--- src/rtl/link_frame_gen.sv ---
// link_frame_gen
// Transmit-side framer feeding the 5-word-to-2-lane DDR output interface.
// Every clock it produces one 5 x 14-bit frame. After reset or a training
// request it sends TRAIN_FRAMES training frames. It then repeats a cycle of
// one sync frame followed by (SYNC_PERIOD-1) data frames. A data frame carries
// user payload, a ramp test pattern or a constant pattern, depending on the
// mode latched during the preceding sync frame.
//
// Ports:
//   clk           single clock, also the word clock of the DDR interface
//   reset         synchronous, active-high
//   train_req     single-cycle request to restart training
//   mode          0=payload, 1=ramp, 2=constant TRAIN_WORD, 3=payload
//   s_data        payload frame, slot 0 transmitted first
//   s_valid       payload frame valid
//   s_ready       payload is accepted this cycle (s_valid && s_ready)
//   data_out      registered frame to the DDR interface
//   frame_marker  data_out carries a sync frame
//   training      data_out carries a training frame
//   underflow_cnt saturating count of idle-filled payload frames
//   seq_num       sequence number carried by the last sync frame sent
module link_frame_gen #(
  parameter int          TRAIN_FRAMES = 64,
  parameter int          SYNC_PERIOD  = 1024,
  parameter logic [13:0] TRAIN_WORD   = 14'h15AA,
  parameter logic [13:0] SYNC_WORD    = 14'h3E0C,
  parameter logic [13:0] IDLE_WORD    = 14'h0000
) (
  input  logic             clk,
  input  logic             reset,
  input  logic             train_req,
  input  logic [1:0]       mode,
  input  logic [4:0][13:0] s_data,
  input  logic             s_valid,
  output logic             s_ready,
  output logic [4:0][13:0] data_out,
  output logic             frame_marker,
  output logic             training,
  output logic [15:0]      underflow_cnt,
  output logic [13:0]      seq_num
);

  localparam int FC_MAX = (TRAIN_FRAMES > SYNC_PERIOD) ? TRAIN_FRAMES : SYNC_PERIOD;
  localparam int FC_W   = (FC_MAX > 1) ? $clog2(FC_MAX) : 1;

  // Last frame index of each counted state. DATA lasts SYNC_PERIOD-1 frames.
  localparam logic [FC_W-1:0] TRAIN_LAST = FC_W'(TRAIN_FRAMES - 1);
  localparam logic [FC_W-1:0] DATA_LAST  = FC_W'(SYNC_PERIOD - 2);

  typedef enum logic [1:0] {
    ST_TRAIN = 2'd0,
    ST_SYNC  = 2'd1,
    ST_DATA  = 2'd2
  } state_t;

  state_t          state_q, state_d;
  logic [FC_W-1:0] fc_q, fc_d;
  logic [13:0]     seq_q, seq_d;
  logic [13:0]     ramp_q, ramp_d;
  logic [1:0]      mode_q, mode_d;

  logic [4:0][13:0] frame_d;
  logic             marker_d;
  logic             training_d;
  logic             ready_d;
  logic [15:0]      underflow_d;
  logic [13:0]      seq_num_d;

  // State register and output registers. The frame chosen in this cycle
  // becomes visible on data_out in the next cycle.
  always_ff @(posedge clk) begin
    if (reset) begin
      state_q       <= ST_TRAIN;
      fc_q          <= '0;
      seq_q         <= '0;
      ramp_q        <= '0;
      mode_q        <= 2'd0;
      data_out      <= {5{IDLE_WORD}};
      frame_marker  <= 1'b0;
      training      <= 1'b0;
      s_ready       <= 1'b0;
      underflow_cnt <= '0;
      seq_num       <= '0;
    end else begin
      state_q       <= state_d;
      fc_q          <= fc_d;
      seq_q         <= seq_d;
      ramp_q        <= ramp_d;
      mode_q        <= mode_d;
      data_out      <= frame_d;
      frame_marker  <= marker_d;
      training      <= training_d;
      s_ready       <= ready_d;
      underflow_cnt <= underflow_d;
      seq_num       <= seq_num_d;
    end
  end

  // Next-state and frame selection.
  always_comb begin
    state_d     = state_q;
    fc_d        = fc_q;
    seq_d       = seq_q;
    ramp_d      = ramp_q;
    mode_d      = mode_q;
    frame_d     = {5{IDLE_WORD}};
    marker_d    = 1'b0;
    training_d  = 1'b0;
    underflow_d = underflow_cnt;
    seq_num_d   = seq_num;

    case (state_q)
      ST_TRAIN: begin
        frame_d    = {5{TRAIN_WORD}};
        training_d = 1'b1;
        if (fc_q == TRAIN_LAST) begin
          state_d = ST_SYNC;
          fc_d    = '0;
        end else begin
          fc_d = fc_q + 1'b1;
        end
      end

      ST_SYNC: begin
        // Slot 3 reports the mode sampled now. That mode governs the
        // data period that follows this sync frame.
        frame_d[0] = SYNC_WORD;
        frame_d[1] = ~SYNC_WORD;
        frame_d[2] = seq_q;
        frame_d[3] = {12'b0, mode};
        frame_d[4] = SYNC_WORD;
        marker_d   = 1'b1;
        seq_d      = seq_q + 14'd1;
        seq_num_d  = seq_q;
        mode_d     = mode;
        state_d    = ST_DATA;
        fc_d       = '0;
      end

      ST_DATA: begin
        case (mode_q)
          2'd1: begin
            // The ramp continues across sync frames and wraps at 2^14.
            for (int k = 0; k < 5; k++) begin
              frame_d[k] = ramp_q + 14'(k);
            end
            ramp_d = ramp_q + 14'd5;
          end
          2'd2: begin
            frame_d = {5{TRAIN_WORD}};
          end
          default: begin
            if (s_valid) begin
              frame_d = s_data;
            end else if (underflow_cnt != 16'hFFFF) begin
              underflow_d = underflow_cnt + 16'd1;
            end
          end
        endcase
        if (fc_q == DATA_LAST) begin
          state_d = ST_SYNC;
          fc_d    = '0;
        end else begin
          fc_d = fc_q + 1'b1;
        end
      end

      default: begin
        state_d = ST_TRAIN;
        fc_d    = '0;
      end
    endcase

    // A training request overrides whatever follows the current frame.
    // The current frame still completes, so an accepted payload is not lost.
    if (train_req) begin
      state_d = ST_TRAIN;
      fc_d    = '0;
    end

    // s_ready is high exactly in the cycles that choose a payload-mode data frame.
    ready_d = (state_d == ST_DATA) && ((mode_d == 2'd0) || (mode_d == 2'd3));
  end

endmodule
--- config.mk ---
export PLATFORM = ihp-sg13g2
export DESIGN_NAME = link_frame_gen
export DESIGN_NICKNAME = d
export VERILOG_FILES = /design/src/rtl/link_frame_gen.sv
export SDC_FILE = /design/constraint.sdc
export NUM_CORES = 1
export LEC_CHECK = 0
export CAP_MARGIN = 20
export CORE_MARGIN = 25
export CORE_UTILIZATION = 55
export DETAILED_ROUTE_END_ITERATION = 6
export DONT_BUFFER_PORTS = 1
export PLACE_DENSITY = 0.73
export SLEW_MARGIN = 20
export SYNTH_ARGS = -nofsm -noshare
export SYNTH_HDL_FRONTEND = slang
export SYNTH_SLANG_ARGS = --single-unit
--- constraint.sdc ---
create_clock -name clk -period 1.4 [get_ports clk]
set_clock_uncertainty 0.1 [all_clocks]
set_input_delay 0.42 -clock clk [delete_from_list [all_inputs] [get_ports clk]]
set_output_delay 0.42 -clock clk [all_outputs]
set_load 0.01 [all_outputs]
[Word level (Yosys, flattened, before mapping)]
Cells that the tools add are included.
Word-level totals
  register bits after elaboration: 145
  input bits: 76
  output and inout bits: 103
Cells by class
  add/sub/neg operators: 8
  equal/unequal tests: 9
  muxes and demuxes: 13
  bitwise operators: 2
  reduce and logical (&&, ||, !) cells: 8
Operators by type and width (number)
  $pmux W70 S3: 1
  $pmux W70 S2: 1
  $mux W70: 1
  $add A14 B1 Y14 const B: 2
  $add A14 B2 Y14 const B: 2
  $add A14 B3 Y14 const B: 2
  $mux W10: 2
  $pmux W10 S2: 1
  $add A16 B1 Y16 const B: 1
  $ne A16 B16 Y1 const B: 1
  $add A10 B1 Y10 const B: 1
  $eq A10 B10 Y1 const B: 1
  $eq A10 B6 Y1 const B: 1
  $eq A2 B2 Y1 const B: 4
  $mux W2: 4
  $pmux W2 S3: 1
  $eq A2 B1 Y1 const B: 2
  $logic_not A2 Y1: 2
  $reduce_and A4 Y1: 1
  $reduce_or A2 Y1: 2
  $mux W1: 2
  $not A1 Y1: 2
  $reduce_and A2 Y1: 1
  $logic_and A1 B1 Y1: 1
  $logic_or A1 B1 Y1: 1

[Depth between registers and ports, before layout]
Gate-level depths: netlist of the first run.
  word-level depth: 6
  mapped depth: 7
  mapped depth without buffers: 6

[Least setup slack after synthesis of the first run]
No wires, ideal clock.
  path kind: input-to-reg
  start point: input s_valid
  end point: register underflow_cnt[14]
  library setup time: 0.125 ns
  arrival time: 1.089 ns
  data required time: 1.175 ns
  slack: 0.086 ns
  stages: 6
  path buffers: 1
  cells stage by stage: inv_1 > nand3_1 > buf_4 > nor4_2 > and4_1 > nor3_1
On the way
  cells in the longest elaborated chain, start to end: 2
RTL lines
  start: declaration: RTL line 34  | input logic s_valid,
  $not A1 Y1 (no line)
  $reduce_and A4 Y1 (no line)
  end signal: assignment: RTL line 94  | underflow_cnt <= underflow_d;
  end: declaration: RTL line 39  | output logic [15:0] underflow_cnt,
Every way passes these cells.
A chain may end at the register's enable or synchronous reset.

[Worst setup path in the final report of the first run]
  start point: register mode_q[0]
  end point: register data_out[27] in the netlist's numbering
On the way
  cells in the longest elaborated chain, start to end: 3
  elaborated cells between the ends (all ways): 4
RTL lines
  start: declaration: RTL line 60  | logic [1:0] mode_q, mode_d;
  start signal: assignment: RTL line 89  | mode_q <= mode_d;
  $eq A2 B2 Y1 / $eq A2 B1 Y1 (equally long branches): RTL line 141  | case (mode_q)
  $pmux W70 S2 (*): RTL line 141
  $pmux W70 S3 (*): RTL line 112  | case (state_q)
  end signal: assignment: RTL line 78  | data_out <= {5{IDLE_WORD}};
  end signal: assignment: RTL line 90  | data_out <= frame_d;
  end: declaration: RTL line 36  | output logic [4:0][13:0] data_out,
Every way passes the cells marked *; elsewhere a longest branch is shown, timed or not.

==> out/results.ini, run 1 <==
[run]
timing.max_cap.violations=0

[global_routing]
grt_max_degree=76
track_usage=0.102
grt_pass1_vias=6324
grt_pass1_wl_um=48100
antenna_found_initial=0
grt_remaining_overflow=0

[power]
p_sw_uw=1630
p_seq_frac=0.529
p_clk_frac=0.457
ir_worst_vdd_v=0.0298
p_sw_frac=0.152
internal-power_uw=9100
power.total_uw=10700
combPwrFrac=0.014
power.leakage_uw=0.563
power.density_nw_per_um2=634

[status]
status=finished, violations left
violations=max-fanout violations

[drt]
vias=6656
drt_iter0_drc=578
wl_metal2_um=18100
dr.pass1.iters=5
ant_nets=0
viasPerCell=6.14
wl_metal4_um=1900
routed-wl-metal3_um=13500
drc_errors=0
wl_per_cell_um=31.0
postRouteWirelength_um=33600

[setup_path]
cp_slowest_stage_delay_ps=230
end_kind=flip-flop
critPathRequiredTime_ps=1540
startpoint_type=flip-flop
crit_type=flip-flop to flip-flop
cp_cell_sequence=buf_2 -> nand2b_2 -> buf_1 -> nor4_2 -> buf_2 -> a21oi_1 -> a21oi_1
crit_slowest_cell=dfrbpq_1
crit_arrival_ps=1490
cp_max_fo=8
cp-startpoint=mode_q[0]
rr_startpoint=mode_q[0]

[worst_hold_path]
hold_path_class=primary input to flip-flop
min-delay-start=reset

[clock_network]
clock-sinks=145
cts_max_path_buffers=3
cts_tree=done
cts_root_buffer=buf_8
clkLatencyLatePin_ps=370
clk_pin_slew_worst_paths_ps=20
cts_buffers=49
cts_max_level=5

[sta]
hold_viol_final=0
slew_headroom=0.871
final-setup-viol-count=0
period_needed_ps=1350
clock.fmax_mhz=739
holdWs_ps=13.3
drv_fanout=1
period_share=0.967
tns_ps=0
finalMaxSlewViolations=0
tightest_slew_ps=322

[synthesis]
syn_area_um2=13700
ys_types=36
synth_area_per_cell_um2=17.0
yosys_warnings=1
synth_cells=806
ys_seq_elements=145
ys_seq_area_frac=0.519

[cells_and_area]
layout-drive-gt1-share=0.112
final_core_util=0.696
final_cell_mix=tiehi, dfrbpq_1, buf_1
syn_to_final_growth_pct=23.6
nNetsFinal=1147
final_common_cell=tiehi
diodes=0

[floorplanning]
rows=41
die_w_um=208
ioPinCount=179
start_util=0.563
core_um2=24300
dieHeight_um=208
taps=0
die_area_um2=43200

[placement]
portBuffers=0
gp_congestion=0.596
dp_hpwl_um=26800

-- kinds of logic (layout without fill, tap and decap cells) --
kind of cell,after synthesis,count (layout),synth area share
multiplexers,1,1,0.00133
AO/OA/AOI/OAI,154,154,0.119
other,1,145,0.000530
XOR/XNOR,84,84,0.0891
AND/OR/NAND/NOR,334,334,0.215
buffers and inverters,87,221,0.0563
flip-flops,145,145,0.519
-- power by group through the flow --
stage | combinational, uW | sequential [uW] | clock (uW)
CTS | 138 | 5670 | 4950
global placement | 132 | 5720 | 0
detailed placement | 135 | 5720 | 0
global route | 169 | 5670 | 5160
finish | 149 | 5670 | 4910
floorplan | 125 | 5700 | 0
-- synth_stat cells --
master	count	area share
o21ai_1	34	0.023
a22oi_1	19	0.015
a21oi_1	63	0.042
nand2b_2	2	0.0021
nor4_2	6	0.0095
nor2_2	3	0.0024
dfrbpq_1	145	0.52
a221oi_1	32	0.034
a21o_1	6	0.0056
tiehi	1	0.00053
nor3_1	17	0.011
xnor2_1	44	0.047
inv_2	1	0.00053
nand2_2	3	0.0024
nor4_1	14	0.011
and2_1	6	0.0040
nor2b_2	2	0.0019
nand3b_1	2	0.0019
nand2_1	92	0.049
nor2_1	99	0.052
and3_1	5	0.0046
buf_8	5	0.0086
nor3_2	5	0.0060
xor2_1	40	0.042
buf_2	26	0.017
buf_4	5	0.0053
inv_1	14	0.0056
and4_1	6	0.0064
or3_1	1	0.00093
nand2b_1	10	0.0066
buf_1	36	0.019
nand3_1	26	0.017
nand4_1	18	0.014
mux2_1	1	0.0013
or2_1	14	0.0093
nor2b_1	3	0.0020
-- final cells by class --
type | count | area [um^2]
tie cells | 145 | 1050
fillers | 1138 | 7400
flip-flops and latches | 145 | 7110
multi-input cells | 573 | 5880
inverters | 15 | 83.5
clock inverters | 15 | 81.6
clock buffers | 49 | 1500
repair buffers | 142 | 1210
-- final timing paths --
check / endpoint / slack, ps / depth (start not counted)
max: data_out[27] / 50 / 7
min: seq_num[7] / 10 / 1
max reg2reg: data_out[27] / 50 / 7
min reg2reg: fc_q[0] / 210 / 1
-- sequential cells by signal (all words and copies together) (netlist names), 2 cells and up --
name and count:
mode_q 2, seq_num 14, seq_q 14, state_q 2
underflow_cnt 16, fc_q 10, data_out 70, ramp_q 14
-- per-stage QoR --
step                      cells  area [um^2]  setup WS, ps
after floorplan             950        14700          86.1
after global placement      998        15100          6.29
after detailed placement    998        15100         -66.9
after CTS                  1065        16700         -5.47
after global routing       1084        16900         -22.5
final                      1084        16900          46.9
-- worst max-delay path, delay by kind of cell (launching register included) --
family	cells	cell delay, ps
buffers and inverters	3	430
AOI/OAI and AO/OA	2	170
and+or+nand+nor	2	290
DFF	1	230
-- metal layers --
layer / global-route usage / share of wire / up-vias
Metal5: 0 / 0.0012 / -
Metal1: - / - / 3280
Metal2: 0.273 / 0.54 / 3055
Metal3: 0.145 / 0.40 / 316
Metal4: 0.00300 / 0.057 / 5
-- repair_timing --
action                                  CTS  global route
setup buffers                             2            18
cloned                                    0             0
endpoints found under the hold margin     1             1
endpoints found under the setup margin   26            60
pin swaps                                 2            18
hold buffers                              1             1
resized for setup                         4            22
Power figures use the tool's default switching activity.
==> run 2: changes to the inputs <==
Settings changed: ABC_AREA set to 1, PLACE_DENSITY 0.73 to 0.74.
==> run 2 against run 1 <==
  * The run ends with max-fanout violations, negative setup slack unresolved
  * First-iteration DRC count up 7.4%
  * Area after synthesis fell by 2.6%
  * Total power about the same
  * Final cell count increased by 15%
  * Utilization grew 5.6 points
  * Die area down 2.0%
  * Via count up 8.7%
  * Combinational power increased by 26%
  * Sequential share of layout area decreased by 1.6 points
==> out/results.ini, run 2 <==
[setup_path]
startpoint_type=flip-flop
r2r_cells=12
end_kind=flip-flop
crit_type=flip-flop to flip-flop
cp_max_fo=6
crit_arrival_ps=1740
critPathRequiredTime_ps=1550

[power]
power.density_nw_per_um2=609
combPwrFrac=0.017
power.leakage_uw=0.470
ir_worst_vdd_v=0.0125
p_sw_uw=1660
internal-power_uw=9070
p_sw_frac=0.154
p_seq_frac=0.525
p_clk_frac=0.458

[drt]
drc_errors=0
postRouteWirelength_um=35200
vias=7233
viasPerCell=5.80
drt_iter0_drc=621
dr.pass1.iters=5
wl_per_cell_um=28.3
ant_nets=0

[sta]
final-setup-viol-count=16
tns_ps=-2420
clock.fmax_mhz=629
drv_fanout=1
period_share=1.14
finalMaxSlewViolations=0
grt_setup_unrepaired=yes
slew_headroom=0.895
hold_viol_final=0
tightest_slew_ps=263
layout_setup_ws_ps=-190
period_needed_ps=1590

[floorplanning]
die_w_um=206
taps=0
rows=40
core_um2=23400
start_util=0.569
dieHeight_um=206
die_area_um2=42300
ioPinCount=179

[synthesis]
syn_area_um2=13300
synth_area_per_cell_um2=15.3
yosys_warnings=1
synth_top_area_frac=0.533
ys_seq_elements=145
yosysMostFrequentCell=dfrbpq_1
ys_types=31
synth_cells=873
synth_area_leaders=dfrbpq_1, a21oi_1, nor2_1
ys_seq_area_frac=0.533
synth_top_area_cell=dfrbpq_1
yosys-top-cells-count=dfrbpq_1, nor2_1, a21oi_1, nand2_1, inv_1
synthFlopType=dfrbpq_1

[clock_network]
clk_pin_slew_worst_paths_ps=30
cts_buffers=49
cts_tree=done
cts_max_level=5
cts_root_buffer=buf_8
clkLatencyLatePin_ps=380
clock-sinks=145
cts_max_path_buffers=3

[run]
timing.max_cap.violations=0

[global_routing]
grt_max_degree=43
antenna_found_initial=0
grt_pass1_wl_um=51100
grt_remaining_overflow=0
grt_pass1_vias=6979
track_usage=0.109

[status]
status=finished, violations left
violations=max-fanout violations, negative setup slack

[placement]
gp_congestion=0.575
dp_hpwl_um=27500
portBuffers=0

[cells_and_area]
num-fill-cells=1043
final_cell_mix=buf_1, tiehi, dfrbpq_1
diodes=0
largest_register_ffs=70
final_common_cell=buf_1
layout-drive-gt1-share=0.167
reg_top3=data_out (70), underflow_cnt (16)
nNetsFinal=1309
regMostFlops=data_out
syn_to_final_growth_pct=32.2
final_core_util=0.752

[worst_hold_path]
hold_path_class=primary input to flip-flop
whs_path_depth=1

==> run 2: cell count changes after synthesis, sizes merged, moves of 18 or more <==
cell / before / now
nor4: 20 / 2
nand2: 95 / 114
nor3: 22 / 43
xor2: 40 / 2
a21oi: 63 / 112
buf: 72 / 42
xnor2: 44 / 15
nor2: 102 / 138
inv: 15 / 89
==> run 2: worst paths after layout <==
kind,startpoint,endpoint,slack (ps)
min reg2reg,fc_q[0],fc_q[0],200
max reg2reg,underflow_cnt[1],underflow_cnt[9],-190
min,reset,ramp_q[1],6
max,underflow_cnt[1],underflow_cnt[9],-190
==> run 2: logic make-up (layout without fill, tap and decap cells) <==
logic type | after synthesis | in the layout | synth area share
and+or+nand+nor | 389 | 389 | 0.242
DFF | 145 | 145 | 0.533
xor gates and xnor gates | 17 | 17 | 0.0185
buffers and inverters | 131 | 360 | 0.0673
AOI/OAI and AO/OA | 190 | 190 | 0.139
other | 1 | 145 | 0.000544
==> run 2: power by group through the flow <==
stage	clock [uW]	combinational (uW)	sequential (uW)
floorplan	0	130	5660
CTS	4930	172	5630
finish	4910	187	5630
global route	5130	213	5630
global placement	0	165	5680
detailed placement	0	166	5680
==> run 2: cell type report <==
class,count,area [um^2],share of cell area
Clock inverter,15,81.6,0.00463
Multi-Input combinational cell,596,5640,0.320
Clock buffer,49,1500,0.0853
Timing Repair Buffer,207,1690,0.0960
Tie cell,145,1050,0.0597
Sequential cell,145,7120,0.404
Inverter,89,533,0.0303
==> run 2: per-stage QoR <==
| stage | setup WS [ps] | total power [uW] | cells | hold WS, ps | cell area, um^2 |
|---|---|---|---|---|---|
| 3_3_place_gp | -104 | 5840 | 1156 | 187 | 15500 |
| 2_1_floorplan | -338 | 5790 | 1017 | 157 | 14400 |
| 3_5_place_dp | -199 | 5840 | 1156 | 188 | 15500 |
| 6_report | -190 | 10700 | 1246 | 5.76 | 17600 |
| 5_1_grt | -316 | 11000 | 1246 | 2.31 | 17600 |
| 4_1_cts | -184 | 10700 | 1230 | 7.79 | 17200 |
==> run 2: timing repair <==
item | 4_1_cts | 5_1_grt
endpoints found under the hold margin | 2 | 1
pin swaps | 8 | 39
hold buffers | 2 | 1
cloned | 0 | 0
setup endpoints to repair | 26 | 84
setup buffers | 8 | 18
resized for setup | 18 | 78
==> run 2: per-layer routing <==
metal	wire (um)	global-route usage	vias to the layer above
Metal2	17800	0.274	3338
Metal5	49	0	-
Metal3	15400	0.170	268
Metal4	1900	0.00125	11
Metal1	-	-	3616
==> run 2: worst max-delay path, cell delays in order, from the launching register on <==
cell	delay [ps]
dfrbpq_2	180
nand2_2	60
nor3_2	90
nand4_1	150
nor3_2	120
nand4_1	160
nor3_2	110
nand3_1	120
buf_2	130
buf_8	90
nand3_1	40
nand2_1	70
nor2_2	50
==> run 3: changes to the inputs <==
--- a/constraint.sdc
+++ b/constraint.sdc
@@ -4,2 +4,2 @@
 set_output_delay 0.42 -clock clk [all_outputs]
-set_load 0.01 [all_outputs]
+set_load 0.1 [all_outputs]
==> run 3 against run 2 <==
  * The run still ends with max-fanout violations, negative setup slack unresolved
  * Global-route usage grew 0.33 points
  * Hold slack gained 11 ps
  * Clock power is essentially flat
  * Utilization grew 3.4 points
  * Wire length grew 4.6%
  * Largest cell class unchanged
  * Largest power group unchanged
==> out/results.ini, run 3 (synthesis gave the netlist of run 2 again) <==
[worst_hold_path]
hold_path_class=primary input to flip-flop
min-delay-start=reset

[sta]
finalMaxSlewViolations=0
hold_viol_final=0
grt_setup_unrepaired=yes
period_needed_ps=1680
clock.fmax_mhz=594
final-setup-viol-count=18
drv_fanout=1
tightest_slew_ps=480
period_share=1.20
layout_setup_ws_ps=-284
slew_headroom=0.809
tns_ps=-3840

[drt]
postRouteWirelength_um=36800
ant_nets=0
top_layer=Metal5
drc_errors=0
wl_metal2_um=18400
viasPerCell=5.69
drt_iter0_drc=507
routed-wl-metal3_um=15600
wl_per_cell_um=27.7
vias=7553
dr.pass1.iters=5
wl_metal4_um=2760

[global_routing]
track_usage=0.112
grt_max_degree=44
antenna_found_initial=0
grt_pass1_wl_um=52900
grt_remaining_overflow=0
grt_pass1_vias=7287

[floorplanning]
die_area_um2=42300
core_um2=23400
start_util=0.569
ioPinCount=179
dieHeight_um=206
die_w_um=206
rows=40
taps=0

[cells_and_area]
largest_register_ffs=70
reg_top3=data_out (70), underflow_cnt (16)
layout-drive-gt1-share=0.222
final_common_cell=buf_1
syn_to_final_growth_pct=38.1
nNetsFinal=1391
diodes=0
stdcell_count=1328
final_cell_mix=buf_1, tiehi, dfrbpq_1
final_core_util=0.786
regMostFlops=data_out

[power]
power.leakage_uw=0.438
ir_worst_vdd_v=0.0246
power.density_nw_per_um2=596

[setup_path]
crit_type=flip-flop to flip-flop
end_kind=flip-flop
crit_arrival_ps=1830
crit_family=simple AND/OR/NAND/NOR gates
startpoint_type=flip-flop
crit_slowest_cell=dfrbpq_2
cp-startpoint=underflow_cnt[1]
cp_cell_sequence=nand2_2 -> nor3_2 -> nand4_1 -> nor3_2 -> nand4_1 -> nor3_2 -> nand3_1 -> buf_1 -> nand2_2 -> buf_1 -> nand2_2 -> a21oi_2
critPathBufInv=2
rrSetupSlack_ps=-280
cp_slowest_stage_delay_ps=180
rr_startpoint=underflow_cnt[1]
critPathRequiredTime_ps=1550
cp_max_fo=5

[placement]
gp_congestion=0.574
dp_hpwl_um=28000
portBuffers=0
dp_cells=1235

[clock_network]
clock-sinks=145
clk_pin_slew_worst_paths_ps=30
cts_max_path_buffers=3
cts_tree=done
cts_buffers=49
clkLatencyLatePin_ps=370
cts_root_buffer=buf_8
cts_max_level=5

[status]
violations=max-fanout violations, negative setup slack
status=finished, violations left

[run]
timing.max_cap.violations=0

-- run 3: final timing paths --
path / endpoint / cells after the start
setup / recovery: underflow_cnt[11] / 12
hold reg to reg: seq_num[0] / 2
hold / removal: seq_num[13] / 1
setup reg to reg: underflow_cnt[11] / 12
-- run 3: area by class of cell --
type / instances / area (um^2)
Timing Repair Buffer: 289 / 2520
Sequential cell: 145 / 7120
Inverter: 89 / 532
Fill cell: 992 / 5030
Clock buffer: 49 / 1500
Clock inverter: 15 / 81.6
Tie cell: 145 / 1050
Multi-Input combinational cell: 596 / 5600
-- run 3: routing by layer --
| metal | up-vias | global-route usage |
|---|---|---|
| Metal5 | - | 0 |
| Metal4 | 9 | 0.00407 |
| Metal3 | 396 | 0.172 |
| Metal2 | 3362 | 0.283 |
| Metal1 | 3786 | - |
-- run 3: what timing repair did --
item	in CTS	in global routing
pin swaps	6	30
setup buffers	17	18
hold buffers	1	2
endpoints found under the hold margin	1	3
gates resized for setup	24	79
setup endpoints to repair	33	86
-- run 3: worst register-to-register path, stage by stage (launching register included) --
cell and delay, ps:
dfrbpq_2 180, nand2_2 60, nor3_2 80, nand4_1 150, nor3_2 110, nand4_1 160, nor3_2 120, nand3_1 160
buf_1 110, nand2_2 90, buf_1 100, nand2_2 50, a21oi_2 70
-- run 3: per-stage QoR --
stage	hold WS, ps	total power, uW	area [um^2]	worst slack (ps)
floorplan	157	5960	14400	-563
global placement	188	6050	16200	-115
detailed placement	195	6050	16200	-175
CTS	30.0	11000	18000	-169
global route	14.4	11200	18400	-428
finish	16.9	11000	18400	-284
-- run 3: where the power goes --
group | total [uW] | internal, uW | switching, uW
Combinational | 403 | 87.4 | 315
Sequential | 5630 | 5600 | 26.2
Clock | 4940 | 3420 | 1520
